==> config.mk <==
export PLATFORM = ihp-sg13g2
export DESIGN_NAME = pipelined_hazard_controller
export DESIGN_NICKNAME = d
export VERILOG_FILES = /design/src/rtl/pipelined_hazard_controller.sv
export SDC_FILE = /design/constraint.sdc
export NUM_CORES = 1
export LEC_CHECK = 0
export BUFFER_PORTS_ARGS = -buffer_cell sg13g2_buf_2
export CAP_MARGIN = 30
export CORE_MARGIN = 24
export CORE_UTILIZATION = 45
export CTS_CLUSTER_SIZE = 5
export DETAILED_ROUTE_END_ITERATION = 8
export GPL_ROUTABILITY_DRIVEN = 0
export PLACE_DENSITY_LB_ADDON = 0.1
export SYNTH_ARGS = -nofsm -noshare
export SYNTH_HDL_FRONTEND = slang
export SYNTH_SLANG_ARGS = --single-unit
export TNS_END_PERCENT = 50
==> constraint.sdc <==
create_clock -name clk -period 1.9 [get_ports clk]
set_input_delay 0.095 -clock clk [delete_from_list [all_inputs] [get_ports clk]]
set_output_delay 0.095 -clock clk [all_outputs]
set_load 0.01 [all_outputs]
==> src/rtl/pipelined_hazard_controller.sv <==
// Pipelined control unit: decodes ID into a 17-bit bundle, carries it through EX/MEM/WB,
// and resolves RAW/load-use hazards, branch flushes, forwarding selects and a sticky ecall halt.
module pipelined_hazard_controller #(
  parameter int REG_ADDR_W = 5,
  parameter bit FORWARD_EN = 1'b1
) (
  input  logic                  clk,
  input  logic                  rst_n,
  input  logic [4:0]            Funct,
  input  logic [4:0]            OpCode,
  input  logic                  id_valid,
  input  logic [REG_ADDR_W-1:0] id_rs1,
  input  logic [REG_ADDR_W-1:0] id_rs2,
  input  logic [REG_ADDR_W-1:0] id_rd,
  input  logic                  ex_branch_taken,
  input  logic                  wb_halt_req,
  output logic [16:0]           ex_ctrl,
  output logic [16:0]           mem_ctrl,
  output logic [16:0]           wb_ctrl,
  output logic                  ex_valid,
  output logic                  mem_valid,
  output logic                  wb_valid,
  output logic [REG_ADDR_W-1:0] ex_rs1,
  output logic [REG_ADDR_W-1:0] ex_rs2,
  output logic [REG_ADDR_W-1:0] ex_rd,
  output logic [REG_ADDR_W-1:0] mem_rd,
  output logic [REG_ADDR_W-1:0] wb_rd,
  output logic [1:0]            fwd_a,
  output logic [1:0]            fwd_b,
  output logic                  stall_if_id,
  output logic                  flush_if_id,
  output logic                  halt
);

  localparam logic [4:0] OP_LOAD = 5'b00000, OP_IMM = 5'b00100, OP_STORE = 5'b01000,
                         OP_REG = 5'b01100, OP_BRANCH = 5'b11000, OP_JALR = 5'b11001,
                         OP_JAL = 5'b11011, OP_SYSTEM = 5'b11100;

  localparam logic [3:0] ALU_ADD = 4'd0, ALU_SUB = 4'd1, ALU_SLL = 4'd2, ALU_SLT = 4'd3,
                         ALU_SLTU = 4'd4, ALU_XOR = 4'd5, ALU_SRL = 4'd6, ALU_SRA = 4'd7,
                         ALU_OR = 4'd8, ALU_AND = 4'd9, ALU_MUL = 4'd10;

  localparam int B_MEMTOREG = 12, B_MEMWRITE = 11, B_ALUSRC = 10, B_REGWRITE = 9, B_ECALL = 8,
                 B_STYPE = 7, B_BEQ = 6, B_BNE = 5, B_JAL = 4, B_JALR = 3, B_SLTIU = 2,
                 B_SB = 1, B_BLT = 0;

  typedef struct packed {
    logic                  valid;
    logic [16:0]           ctrl;
    logic [REG_ADDR_W-1:0] rs1;
    logic [REG_ADDR_W-1:0] rs2;
    logic [REG_ADDR_W-1:0] rd;
  } ex_stage_t;

  typedef struct packed {
    logic                  valid;
    logic [16:0]           ctrl;
    logic [REG_ADDR_W-1:0] rd;
  } stage_t;

  ex_stage_t ex_q, ex_d;
  stage_t    mem_q, wb_q;
  logic      halt_q;

  logic [2:0]  funct3;
  logic        funct7b5, funct7b0;
  logic [3:0]  aluByF3;
  logic [16:0] idCtrl;
  logic        loadUse, rawHazard, hazard, branchFlush, haltSet, advance;

  assign funct3   = Funct[2:0];
  assign funct7b5 = Funct[4];
  assign funct7b0 = Funct[3];

  always_comb begin
    aluByF3 = ALU_ADD;
    case (funct3)
      3'b001:  aluByF3 = ALU_SLL;
      3'b010:  aluByF3 = ALU_SLT;
      3'b011:  aluByF3 = ALU_SLTU;
      3'b100:  aluByF3 = ALU_XOR;
      3'b101:  aluByF3 = funct7b5 ? ALU_SRA : ALU_SRL;
      3'b110:  aluByF3 = ALU_OR;
      3'b111:  aluByF3 = ALU_AND;
      default: aluByF3 = ALU_ADD;
    endcase
  end

  // Unknown opcodes decode to an all-zero bundle so they behave like a nop downstream.
  always_comb begin
    idCtrl = '0;
    case (OpCode)
      OP_REG: begin
        idCtrl[16:13] = funct7b0 ? ALU_MUL :
                        ((funct3 == 3'b000) && funct7b5) ? ALU_SUB : aluByF3;
        idCtrl[B_REGWRITE] = 1'b1;
      end
      OP_IMM: begin
        idCtrl[16:13]      = aluByF3;
        idCtrl[B_ALUSRC]   = 1'b1;
        idCtrl[B_REGWRITE] = 1'b1;
        idCtrl[B_SLTIU]    = (funct3 == 3'b011);
      end
      OP_LOAD: begin
        idCtrl[B_MEMTOREG] = 1'b1;
        idCtrl[B_ALUSRC]   = 1'b1;
        idCtrl[B_REGWRITE] = 1'b1;
      end
      OP_STORE: begin
        idCtrl[B_MEMWRITE] = 1'b1;
        idCtrl[B_ALUSRC]   = 1'b1;
        idCtrl[B_STYPE]    = 1'b1;
        idCtrl[B_SB]       = (funct3 == 3'b000);
      end
      OP_BRANCH: begin
        case (funct3)
          3'b000:  begin idCtrl[16:13] = ALU_SUB; idCtrl[B_BEQ] = 1'b1; end
          3'b001:  begin idCtrl[16:13] = ALU_SUB; idCtrl[B_BNE] = 1'b1; end
          3'b100:  begin idCtrl[16:13] = ALU_SLT; idCtrl[B_BLT] = 1'b1; end
          default: idCtrl = '0;
        endcase
      end
      OP_JAL: begin
        idCtrl[B_REGWRITE] = 1'b1;
        idCtrl[B_JAL]      = 1'b1;
      end
      OP_JALR: begin
        idCtrl[B_ALUSRC]   = 1'b1;
        idCtrl[B_REGWRITE] = 1'b1;
        idCtrl[B_JALR]     = 1'b1;
      end
      OP_SYSTEM: idCtrl[B_ECALL] = 1'b1;
      default:   idCtrl = '0;
    endcase
  end

  function automatic logic tagMatch(input logic valid, input logic regWrite,
                                    input logic [REG_ADDR_W-1:0] rd,
                                    input logic [REG_ADDR_W-1:0] rs);
    return valid && regWrite && (rd != '0) && (rd == rs);
  endfunction

  function automatic logic [1:0] fwdSel(input logic [REG_ADDR_W-1:0] rs);
    if (tagMatch(mem_q.valid, mem_q.ctrl[B_REGWRITE], mem_q.rd, rs)) return 2'b10;
    if (tagMatch(wb_q.valid, wb_q.ctrl[B_REGWRITE], wb_q.rd, rs))    return 2'b01;
    return 2'b00;
  endfunction

  // Both source tags are always compared, even when the format ignores rs2.
  always_comb begin
    loadUse = id_valid && ex_q.ctrl[B_MEMTOREG] &&
              (tagMatch(ex_q.valid, ex_q.ctrl[B_REGWRITE], ex_q.rd, id_rs1) ||
               tagMatch(ex_q.valid, ex_q.ctrl[B_REGWRITE], ex_q.rd, id_rs2));
    rawHazard = id_valid &&
              (tagMatch(ex_q.valid, ex_q.ctrl[B_REGWRITE], ex_q.rd, id_rs1) ||
               tagMatch(ex_q.valid, ex_q.ctrl[B_REGWRITE], ex_q.rd, id_rs2) ||
               tagMatch(mem_q.valid, mem_q.ctrl[B_REGWRITE], mem_q.rd, id_rs1) ||
               tagMatch(mem_q.valid, mem_q.ctrl[B_REGWRITE], mem_q.rd, id_rs2));
    hazard      = FORWARD_EN ? loadUse : rawHazard;
    branchFlush = ex_q.valid && ex_branch_taken;
    flush_if_id = !halt_q && branchFlush;
    stall_if_id = halt_q || (hazard && !branchFlush);
    fwd_a       = FORWARD_EN ? fwdSel(ex_q.rs1) : 2'b00;
    fwd_b       = FORWARD_EN ? fwdSel(ex_q.rs2) : 2'b00;
  end

  // The halting edge itself freezes the pipe, so the ecall stays visible in WB while halted.
  always_comb begin
    haltSet = !halt_q && wb_q.valid && wb_q.ctrl[B_ECALL] && wb_halt_req;
    advance = !halt_q && !haltSet;
    ex_d    = '{valid: id_valid, ctrl: idCtrl, rs1: id_rs1, rs2: id_rs2, rd: id_rd};
    if (stall_if_id || flush_if_id) ex_d = '0;
  end

  always_ff @(posedge clk or negedge rst_n) begin
    if (!rst_n) begin
      ex_q   <= '0;
      mem_q  <= '0;
      wb_q   <= '0;
      halt_q <= 1'b0;
    end else begin
      if (haltSet) halt_q <= 1'b1;
      if (advance) begin
        wb_q  <= mem_q;
        mem_q <= '{valid: ex_q.valid, ctrl: ex_q.ctrl, rd: ex_q.rd};
        ex_q  <= ex_d;
      end
    end
  end

  assign ex_ctrl   = ex_q.ctrl;
  assign mem_ctrl  = mem_q.ctrl;
  assign wb_ctrl   = wb_q.ctrl;
  assign ex_valid  = ex_q.valid;
  assign mem_valid = mem_q.valid;
  assign wb_valid  = wb_q.valid;
  assign ex_rs1    = ex_q.rs1;
  assign ex_rs2    = ex_q.rs2;
  assign ex_rd     = ex_q.rd;
  assign mem_rd    = mem_q.rd;
  assign wb_rd     = wb_q.rd;
  assign halt      = halt_q;

endmodule

* Word-level counts from Yosys, hierarchy flattened
Index checks and enable logic that the tools add are counted. W data, S select, Z words.
Word-level totals: bits in registers 80, output and inout bits 86, input bits 30
Operators by class: eq/ne operators 20, reduce and logical (&&, ||, !) cells 36, muxes and demuxes 35
Operators by type and width (number):
- $mux W33 | 1
- $eq A5 B5 Y1 | 6
- $pmux W4 S7 | 1
- $logic_and A1 B1 Y1 | 22
- $eq A5 B5 Y1 const B | 4
- $mux W1 | 20
- $mux W2 | 9
- $reduce_bool A5 Y1 | 3
- $eq A3 B3 Y1 const B | 4
- $pmux W4 S3 | 1
- $eq A5 B4 Y1 const B | 2
- $mux W4 | 2
- $eq A3 B2 Y1 const B | 2
- $eq A5 B3 Y1 const B | 1
- $logic_not A5 Y1 | 1
- $reduce_or A5 Y1 | 1
- $pmux W2 S2 | 1
- $reduce_or A4 Y1 | 1
- $eq A3 B1 Y1 const B | 1
- $logic_not A1 Y1 | 3
- $logic_not A3 Y1 | 1
- $logic_or A1 B1 Y1 | 3
- $reduce_or A2 Y1 | 1

* Logic depth before layout (Yosys ltp)
Gate-level depths: netlist of the first run.
word-level depth 9, gate-level depth with buffers 7

* Least setup slack after synthesis of the first run
Ideal clock, no wire load.
kind reg-to-reg, start register ex_q (netlist bit ex_rd[0]), end register ex_q (netlist bit ex_ctrl[4]), period minus slack after synthesis 1.040 ns, stages on the path, launching flop included 8, slack 0.860 ns, setup time 0.121 ns, arrival 0.919 ns, buffers on the path 2, cell sequence dfrbpq_1 xor2_1 nor3_2 a22oi_1 o21ai_1 buf_8 buf_16 o21ai_1
On the way: cells in the longest elaborated chain, start to end 9, elaborated cells on any way between the ends 12, classes of those cells eq/ne (2); mux (1); reduce/logical (9)
RTL lines:
- start, declared | line 61 | ex_stage_t ex_q, ex_d;
- start signal, assigned | line 177 | ex_q <= '0;
- start signal, assigned | line 186 | ex_q <= ex_d;
- $reduce_bool A5 Y1
- $logic_and A1 B1 Y1 (2 in a row)
- $logic_or A1 B1 Y1 (*)
- $logic_and A1 B1 Y1 (*) | line 151 | loadUse = id_valid && ex_q.ctrl[B_MEMTOREG] &&
- $logic_and A1 B1 Y1 (*) | line 162 | stall_if_id = halt_q || (hazard && !branchFlush);
- $logic_or A1 B1 Y1 (*) | line 162
- $logic_or A1 B1 Y1 (*) | line 172 | if (stall_if_id || flush_if_id) ex_d = '0;
- $mux W33 (*) | line 172
Every way passes the cells marked *; elsewhere a longest branch is shown, timed or not. A chain may end at the register's enable or synchronous reset.

* Worst setup path after layout of the first run
start register mem_q (netlist bit mem_rd[4]), end output port fwd_b[0]
On the way: cells in the longest elaborated chain, start to end 5, elaborated cells on any way between the ends 6, classes of those cells eq/ne (1); mux (2); reduce/logical (3)
RTL lines:
- start, declared | line 62 | stage_t mem_q, wb_q;
- start signal, assigned | line 185 | mem_q <= '{valid: ex_q.valid, ctrl: ex_q.ctrl, rd: ex_q.rd};
- $reduce_bool A5 Y1 | line 140 | return valid && regWrite && (rd != '0) && (rd == rs);
- $logic_and A1 B1 Y1 | line 140
- $logic_and A1 B1 Y1 (*) | line 140
- $mux W1 (*) | line 144 | if (tagMatch(mem_q.valid, mem_q.ctrl[B_REGWRITE], mem_q.rd, rs)) return 2'b10;
- $mux W2 (*) | line 145 | if (tagMatch(wb_q.valid, wb_q.ctrl[B_REGWRITE], wb_q.rd, rs)) return 2'b01;
- end, declared | line 29 | output logic [1:0] fwd_b,
Marks and branches as above.

==> key figures, run 1 <==
Pwr
  • Leak: 419.7 nW
  • Power per cell area: 409.0 mW/mm^2
  • Maximum VDD drop: 6.340 mV

Clock tree
  • Clock Path Buffers: 2
  • Post-CTS Resized: 0
  • CTS tree: built
  • Clock transition at path regs: 0.03 ns
  • Num CTS Buffers: 17
  • CTS H-Tree Depth: 4
  • Clock latency on the worst-skew pair: 0.34 ns
  • Num Clock Sinks: 77
  • Post-CTS Setup Inserts: 0
  • Root buffer cell: buf_4

Placed design
  • DP HPWL: 11.92 mm
  • Buffers on Ports: 115
  • # placed instances: 458

Worst setup path
  • Worst Path Required: 1.80 ns
  • WP data arrival: 1.45 ns
  • Reg-to-Reg Start: ex_rd[1]
  • Startpoint types: flop
  • CP endpoint kind: output port
  • CP startpoint: mem_rd[4]
  • Critical path peak fanout: 6
  • Worst setup path category: flop to output port

STA
  • Max-fanout violation count: 1
  • Slew headroom: 0.8600
  • Max Fclk: 0.6476 GHz
  • Final slew viol count: 0
  • Final Cycle Share: 0.8127
  • Slew @ Worst Pin: 0.3510 ns
  • Setup TNS Final: 0 ns
  • Final Hold Viols: 0
  • Final setup viols: 0
  • Min cycle time layout: 1.544 ns
  • RSZ-0062 raised after global routing: false
  • Skew final: 0.005701 ns
  • Final hold slack: 0.01876 ns

Finish
  • Area grow syn2layout: 26.39%
  • Fin cells: 497
  • Antenna diode count: 0
  • Layout Nets: 526
  • Share of post-route cells with drive strength above 1: 0.2797

Global route
  • Grt ovf: 0
  • Global-route wire length before repair: 22.36 mm
  • Initial antenna violation count: 0
  • Via count of the first global-routing pass: 3053
  • GRT Util Overall: 0.07127
  • Largest net degree at the start of global routing: 17

Detailed routing
  • Routed Metal2 length: 7.497 mm
  • Starting DRC count in detailed routing: 131
  • WL final: 14.72 mm
  • # DRC: 0
  • ANT nets after route: 0
  • 1st-pass router iterations: 4
  • Drt via density: 5.640
  • Metal3 wire length: 7.172 mm
  • Metal4 wire length: 48 um
  • Wire per inst: 29.61 um
  • Routed vias: 2803

Floorplanning
  • Die W: 169.5 um
  • Die area: 0.02872 sq mm
  • Starting Density: 0.4667
  • Core area: 0.01423 sq mm
  • Die Y: 169.5 um
  • Core Rows: 31
  • I/O Pins: 116
  • Tapcell count: 0

Logic synthesis
  • Yosys warns: 1
  • Net Count, Synth: 358
  • Cell Area, Synth: 0.006641 sq mm
  • FF+latch count, synth: 77
  • Synthesized instance count: 328
  • Post-synth top area share: 0.5680
  • Leading area contributor after synthesis: dfrbpq_1
  • Syn avg cell area: 20.25 sq um
  • Sequential share of the synthesized area: 0.5680
  • Top cells by area, synth: dfrbpq_1 57%, mux2_1 12%, xor2_1 5.2%
  • Cell variety after synth: 31

Flow run
  • Max-Cap Viols: 0

Run status
  • Status: finished with violations
  • Failing checks: max-fanout violations

Worst hold path
  • Worst min-delay path category: input pin to asynchronous set/reset pin
cells by family after synthesis:
| kind of cell | synth area share |
|---|---|
| flops | 0.5680 |
| compound gates | 0.06146 |
| mux | 0.1260 |
| xor+xnor | 0.06557 |
| simple gates | 0.1276 |
| buf+inv | 0.05137 |
through the flow:
step                      power (mW)  area, sq um    util  setup WS, ns
after global routing           3.535         8393  0.5898        0.2156
final                          3.433         8393  0.5898        0.3558
after CTS                      3.452         8377  0.5887        0.3331
after floorplan                2.293         6641       -        0.8598
after global placement         2.381         7675  0.5393        0.5021
after detailed placement       2.382         7675  0.5393        0.4794
per-layer routing:
layer / share of wire / track usage / up-vias
Metal3: 0.49 / 0.1228 / 14
Metal2: 0.51 / 0.1668 / 1272
Metal1: - / - / 1517
Metal5: 0 / 0 / -
Metal4: 0.0033 / 0 / 0
synthesized netlist by cell type:
library cell and number:
o21ai_1 38, nand2b_1 2, buf_8 1, nand3_1 6
mux2_2 1, and3_1 3, xor2_1 24, buf_1 5
nor3_1 4, nor2b_2 1, a22oi_1 2, and2_1 6
and4_1 1, inv_1 20, inv_4 1, or2_1 1
a21o_1 1, nor2b_1 3, a221oi_1 2, buf_2 3
nor2_1 11, xnor2_1 6, nand2_1 44, or4_1 1
mux2_1 45, buf_16 2, nand4_1 5, dfrbpq_1 77
nor4_1 6, buf_4 3, nor3_2 3
worst paths after layout:
path / cells after the start / slack [ns] / end
worst max register to register: 6 / 0.50 / ex_rs2[4]
worst min-delay path: 1 / 0.02 / wb_ctrl[8]
worst max-delay path: 6 / 0.36 / fwd_b[0]
worst min register to register: 2 / 0.30 / ex_ctrl[15]
max in group asynchronous: 4 / 1.26 / wb_ctrl[12]
min in group clk: 4 / 0.02 / ex_ctrl[1]
area by class of cell:
| cell class | count | area [sq um] |
|---|---|---|
| Clock buffer | 17 | 391.9 |
| Clock inverter | 3 | 16.33 |
| Fill cell | 762 | 5837 |
| Inverter | 21 | 119.8 |
| Multi-Input combinational cell | 216 | 2527 |
| Sequential cell | 77 | 3772 |
| Timing Repair Buffer | 163 | 1566 |
registers in the layout (all words and copies together) (netlist names), 5 cells and up:
| signal | flops |
|---|---|
| ex_ctrl | 16 |
| ex_rd | 5 |
| ex_rs1 | 5 |
| ex_rs2 | 5 |
| mem_ctrl | 16 |
| mem_rd | 5 |
| wb_ctrl | 16 |
| wb_rd | 5 |
where the power goes:
group	switching, mW	internal (mW)	total (mW)
combinational	0.0804	0.0820	0.162
clock	0.411	0.639	1.05
sequential	0.0215	2.20	2.22
total	0.513	2.92	3.43
cell usage in the layout, fill, tap and decap left out, drive strengths merged:
master,synthesis,final
buf,14,161
dfrbpq,77,77
mux2,46,46
nand2,44,44
o21ai,38,38
xor2,24,24
inv,21,24
dlygate4sd3,0,19
nor2,11,11
nor3,7,7
nor4,6,6
nand3,6,6
xnor2,6,6
and2,6,6
nand4,5,5
nor2b,4,4
and3,3,3
a22oi,2,2
nand2b,2,2
a221oi,2,2
or4,1,1
and4,1,1
a21o,1,1
or2,1,1
critical path: stages, from the launching register on:
cell and delay (ns):
dfrbpq_1 0.29, nor4_1 0.09, nand2b_1 0.05, nand3_1 0.13, nor4_1 0.31, nor4_1 0.13, buf_2 0.11
repair_timing:
item                                    in CTS  in global routing
hold endpoints to repair                    20                  1
endpoints found under the setup margin       0                  0
hold buffers                                18                  1
No activity file was read; power rests on OpenSTA's default activity.
==> run 2: changes to the inputs <==
==> constraint.sdc (replaced) <==
create_clock -name clk -period 1.6 [get_ports clk]
set_input_delay 0.08 -clock clk [delete_from_list [all_inputs] [get_ports clk]]
set_output_delay 0.08 -clock clk [all_outputs]
set_load 0.01 [all_outputs]
==> run 2 against run 1 <==
The run still ends with max-fanout violations unresolved. Final area rose by 1.3%. Wire length rose by 3.0%. Clock power rose by 19%. Hold slack improved by 0.0057 ns. Flip-flop and latch count did not move. Final cell count rose by 1.8%. First-iteration DRC count rose by 18%. Sequential share of layout area fell by 0.57 points. Die area did not move. Critical endpoint unchanged. Largest power group unchanged.
==> key figures, run 2 (synthesis results as in run 1) <==
Run status
  • Status: finished with violations
  • Failing checks: max-fanout violations

STA
  • Final Hold Viols: 0 (unchanged)
  • Max-fanout violation count: 1 (unchanged)
  • Skew final: 0.007300 ns (+0.001600 ns)
  • Slew @ Worst Pin: 0.2504 ns (-0.1006 ns)
  • Slew headroom: 0.9001 (+0.04011)
  • Final setup viols: 0 (unchanged)
  • Final slew viol count: 0 (unchanged)
  • Final Cycle Share: 0.8838
  • Min cycle time layout: 1.414 ns
  • Max Fclk: 0.7071 GHz
  • RSZ-0062 raised after global routing: false
  • Setup TNS Final: 0 ns (unchanged)

Floorplanning
  • Die area: 0.02872 sq mm (unchanged)
  • Die Y: 169.5 um (unchanged)
  • Starting Density: 0.4667 (unchanged)
  • I/O Pins: 116 (unchanged)
  • Tapcell count: 0 (unchanged)
  • Die W: 169.5 um (unchanged)
  • Core area: 0.01423 sq mm (unchanged)
  • Core Rows: 31 (unchanged)

Worst setup path
  • CP max stage delay: 0.27 ns (-0.04 ns)
  • Reg-to-Reg Start: ex_rd[3]
  • Worst Path Required: 1.52 ns (-0.28 ns)
  • Worst setup path category: flop to output port
  • Most common cell on crit path: nor4_1
  • FF-to-FF End: ex_ctrl[0]
  • Delay-heaviest family, CP: simple AND/OR/NAND/NOR gates
  • Crit path cell chain: nor4_1 > nand2b_1 > nand3_1 > nor4_1 > nor4_1 > buf_2
  • FF-to-FF path depth: 6 (unchanged)
  • WP data arrival: 1.33 ns (-0.12 ns)
  • Reg2Reg Setup Slack: 0.31 ns (-0.19 ns)
  • CP max-delay cell: dfrbpq_1
  • Startpoint types: flop
  • Critical path peak fanout: 6 (unchanged)
  • CP endpoint kind: output port
  • Critical path buffer and inverter count: 1 (unchanged)

Finish
  • Commonest cells after routing, fill and taps aside: 123 x buf_2, 77 x dfrbpq_1, 45 x mux2_1
  • Share of post-route cells with drive strength above 1: 0.2905 (+0.01084)
  • Multi-input gate area: 0.002538 sq mm (+0.43%)
  • Area grow syn2layout: 28.01%
  • Util after Layout: 0.5973 (+0.007523)
  • Commonest non-fill, non-tap cell in the layout: buf_2
  • Register Area: 0.003772 sq mm (unchanged)
  • Antenna diode count: 0 (unchanged)
  • FILL cells: 767 (+0.66%)
  • Layout Nets: 535 (+1.7%)

Detailed routing
  • 1st-pass router iterations: 4 (unchanged)
  • Routed vias: 2876 (+2.6%)
  • Metal4 wire length: 93 um (+94%)
  • Starting DRC count in detailed routing: 154 (+18%)
  • Drt via density: 5.684 (+0.78%)
  • # DRC: 0 (unchanged)
  • ANT nets after route: 0 (unchanged)
  • Metal3 wire length: 7.180 mm (+0.11%)
  • Wire per inst: 29.95 um (+1.1%)
  • Routed Metal2 length: 7.879 mm (+5.1%)
  • WL final: 15.15 mm (+3.0%)

Placed design
  • Buffers on Ports: 115 (unchanged)
  • DP HPWL: 12.12 mm (+1.6%)

Worst hold path
  • Worst min-delay path category: input pin to flop
  • WHS Endpoint: ex_ctrl[12]
  • Hold Startpoint: OpCode[3]
  • Hold depth: 4

Global route
  • Global-route wire length before repair: 23.06 mm (+3.2%)
  • Largest net degree at the start of global routing: 17 (unchanged)
  • GRT Util Overall: 0.07258 (+0.001307)
  • Via count of the first global-routing pass: 3196 (+4.7%)
  • Grt ovf: 0 (unchanged)
  • Initial antenna violation count: 0 (unchanged)

Flow run
  • Max-Cap Viols: 0 (unchanged)

Clock tree
  • CTS H-Tree Depth: 4 (unchanged)
  • Clock transition at path regs: 0.03 ns (about the same)
  • Clock Path Buffers: 2 (unchanged)
  • Num Clock Sinks: 77 (unchanged)
  • Num CTS Buffers: 17 (unchanged)
  • Clock latency on the worst-skew pair: 0.33 ns (about the same)
  • CTS tree: built
  • Root buffer cell: buf_4

Pwr
  • Leak: 411.9 nW (-1.9%)
  • Power per cell area: 480.6 mW/mm^2 (+17%)
  • Maximum VDD drop: 9.524 mV (+50%)
[run 2: cell types whose count changed in the layout (fill, tap and decap cells not counted)]
| cell | delta |
|---|---|
| buf_2 | +7 |
| dlygate4sd3_1 | +2 |
| nor4_1 | -1 |
| nor4_2 | +1 |
[run 2: area by class of cell]
type,instances,share of cell area
inverter,21,0.01409
timing repair buffer,172,0.1955
clock buffer,17,0.04610
sequential,77,0.4438
multi-input combinational,216,0.2986
clock inverter,3,0.001921
[run 2: metal layers]
layer | vias up | global-route usage | share of wire
Metal5 | - | 0 | 0
Metal1 | 1529 | - | -
Metal4 | 0 | 0 | 0.0061
Metal3 | 18 | 0.1225 | 0.47
Metal2 | 1329 | 0.1731 | 0.52
[run 2: worst reg2reg max path: stages (launching register included)]
cell,delay (ns)
dfrbpq_1,0.28
xor2_1,0.13
nor3_2,0.11
a22oi_1,0.12
o21ai_1,0.21
buf_1,0.23
o21ai_1,0.10
[run 2: worst max-delay path by stage]
| stage | depth (start not counted) | to | slack [ns] | from |
|---|---|---|---|---|
| 2_1_floorplan | 7 | ex_ctrl[4] | 0.56 | ex_rd[0] |
| 3_3_place_gp | 6 | ex_ctrl[10] | 0.30 | ex_rd[1] |
| 3_5_place_dp | 6 | ex_ctrl[10] | 0.29 | ex_rd[1] |
| 4_1_cts | 5 | stall_if_id | 0.04 | ex_rd[1] |
| 5_1_grt | 6 | fwd_b[0] | 0.07 | mem_rd[2] |
| 6_report | 6 | fwd_b[0] | 0.19 | mem_rd[2] |
[run 2: what timing repair did]
item / 4_1_cts / 5_1_grt
endpoints found under the setup margin: 0 / 2
resized for setup: 0 / 1
hold buffers: 21 / 0
setup buffers: 0 / 4
hold endpoints to repair: 25 / 0
[run 2: stage by stage]
stage | area [sq um] | total power [mW] | setup slack [ns] | hold slack [ns] | std cells
2_1_floorplan | 6641 | 2.723 | 0.5598 | 0.1770 | 328
3_3_place_gp | 7708 | 2.829 | 0.3027 | 0.2597 | 461
3_5_place_dp | 7708 | 2.832 | 0.2911 | 0.2642 | 461
4_1_cts | 8459 | 4.115 | 0.04204 | 0.003837 | 502
5_1_grt | 8500 | 4.216 | 0.07484 | 0.007491 | 506
6_report | 8500 | 4.085 | 0.1859 | 0.02444 | 506
[run 2: report_power, final]
part,total (mW),internal [mW],switching (mW)
clock network,1.25,0.758,0.491
logic,0.199,0.101,0.0983
registers,2.64,2.61,0.0251
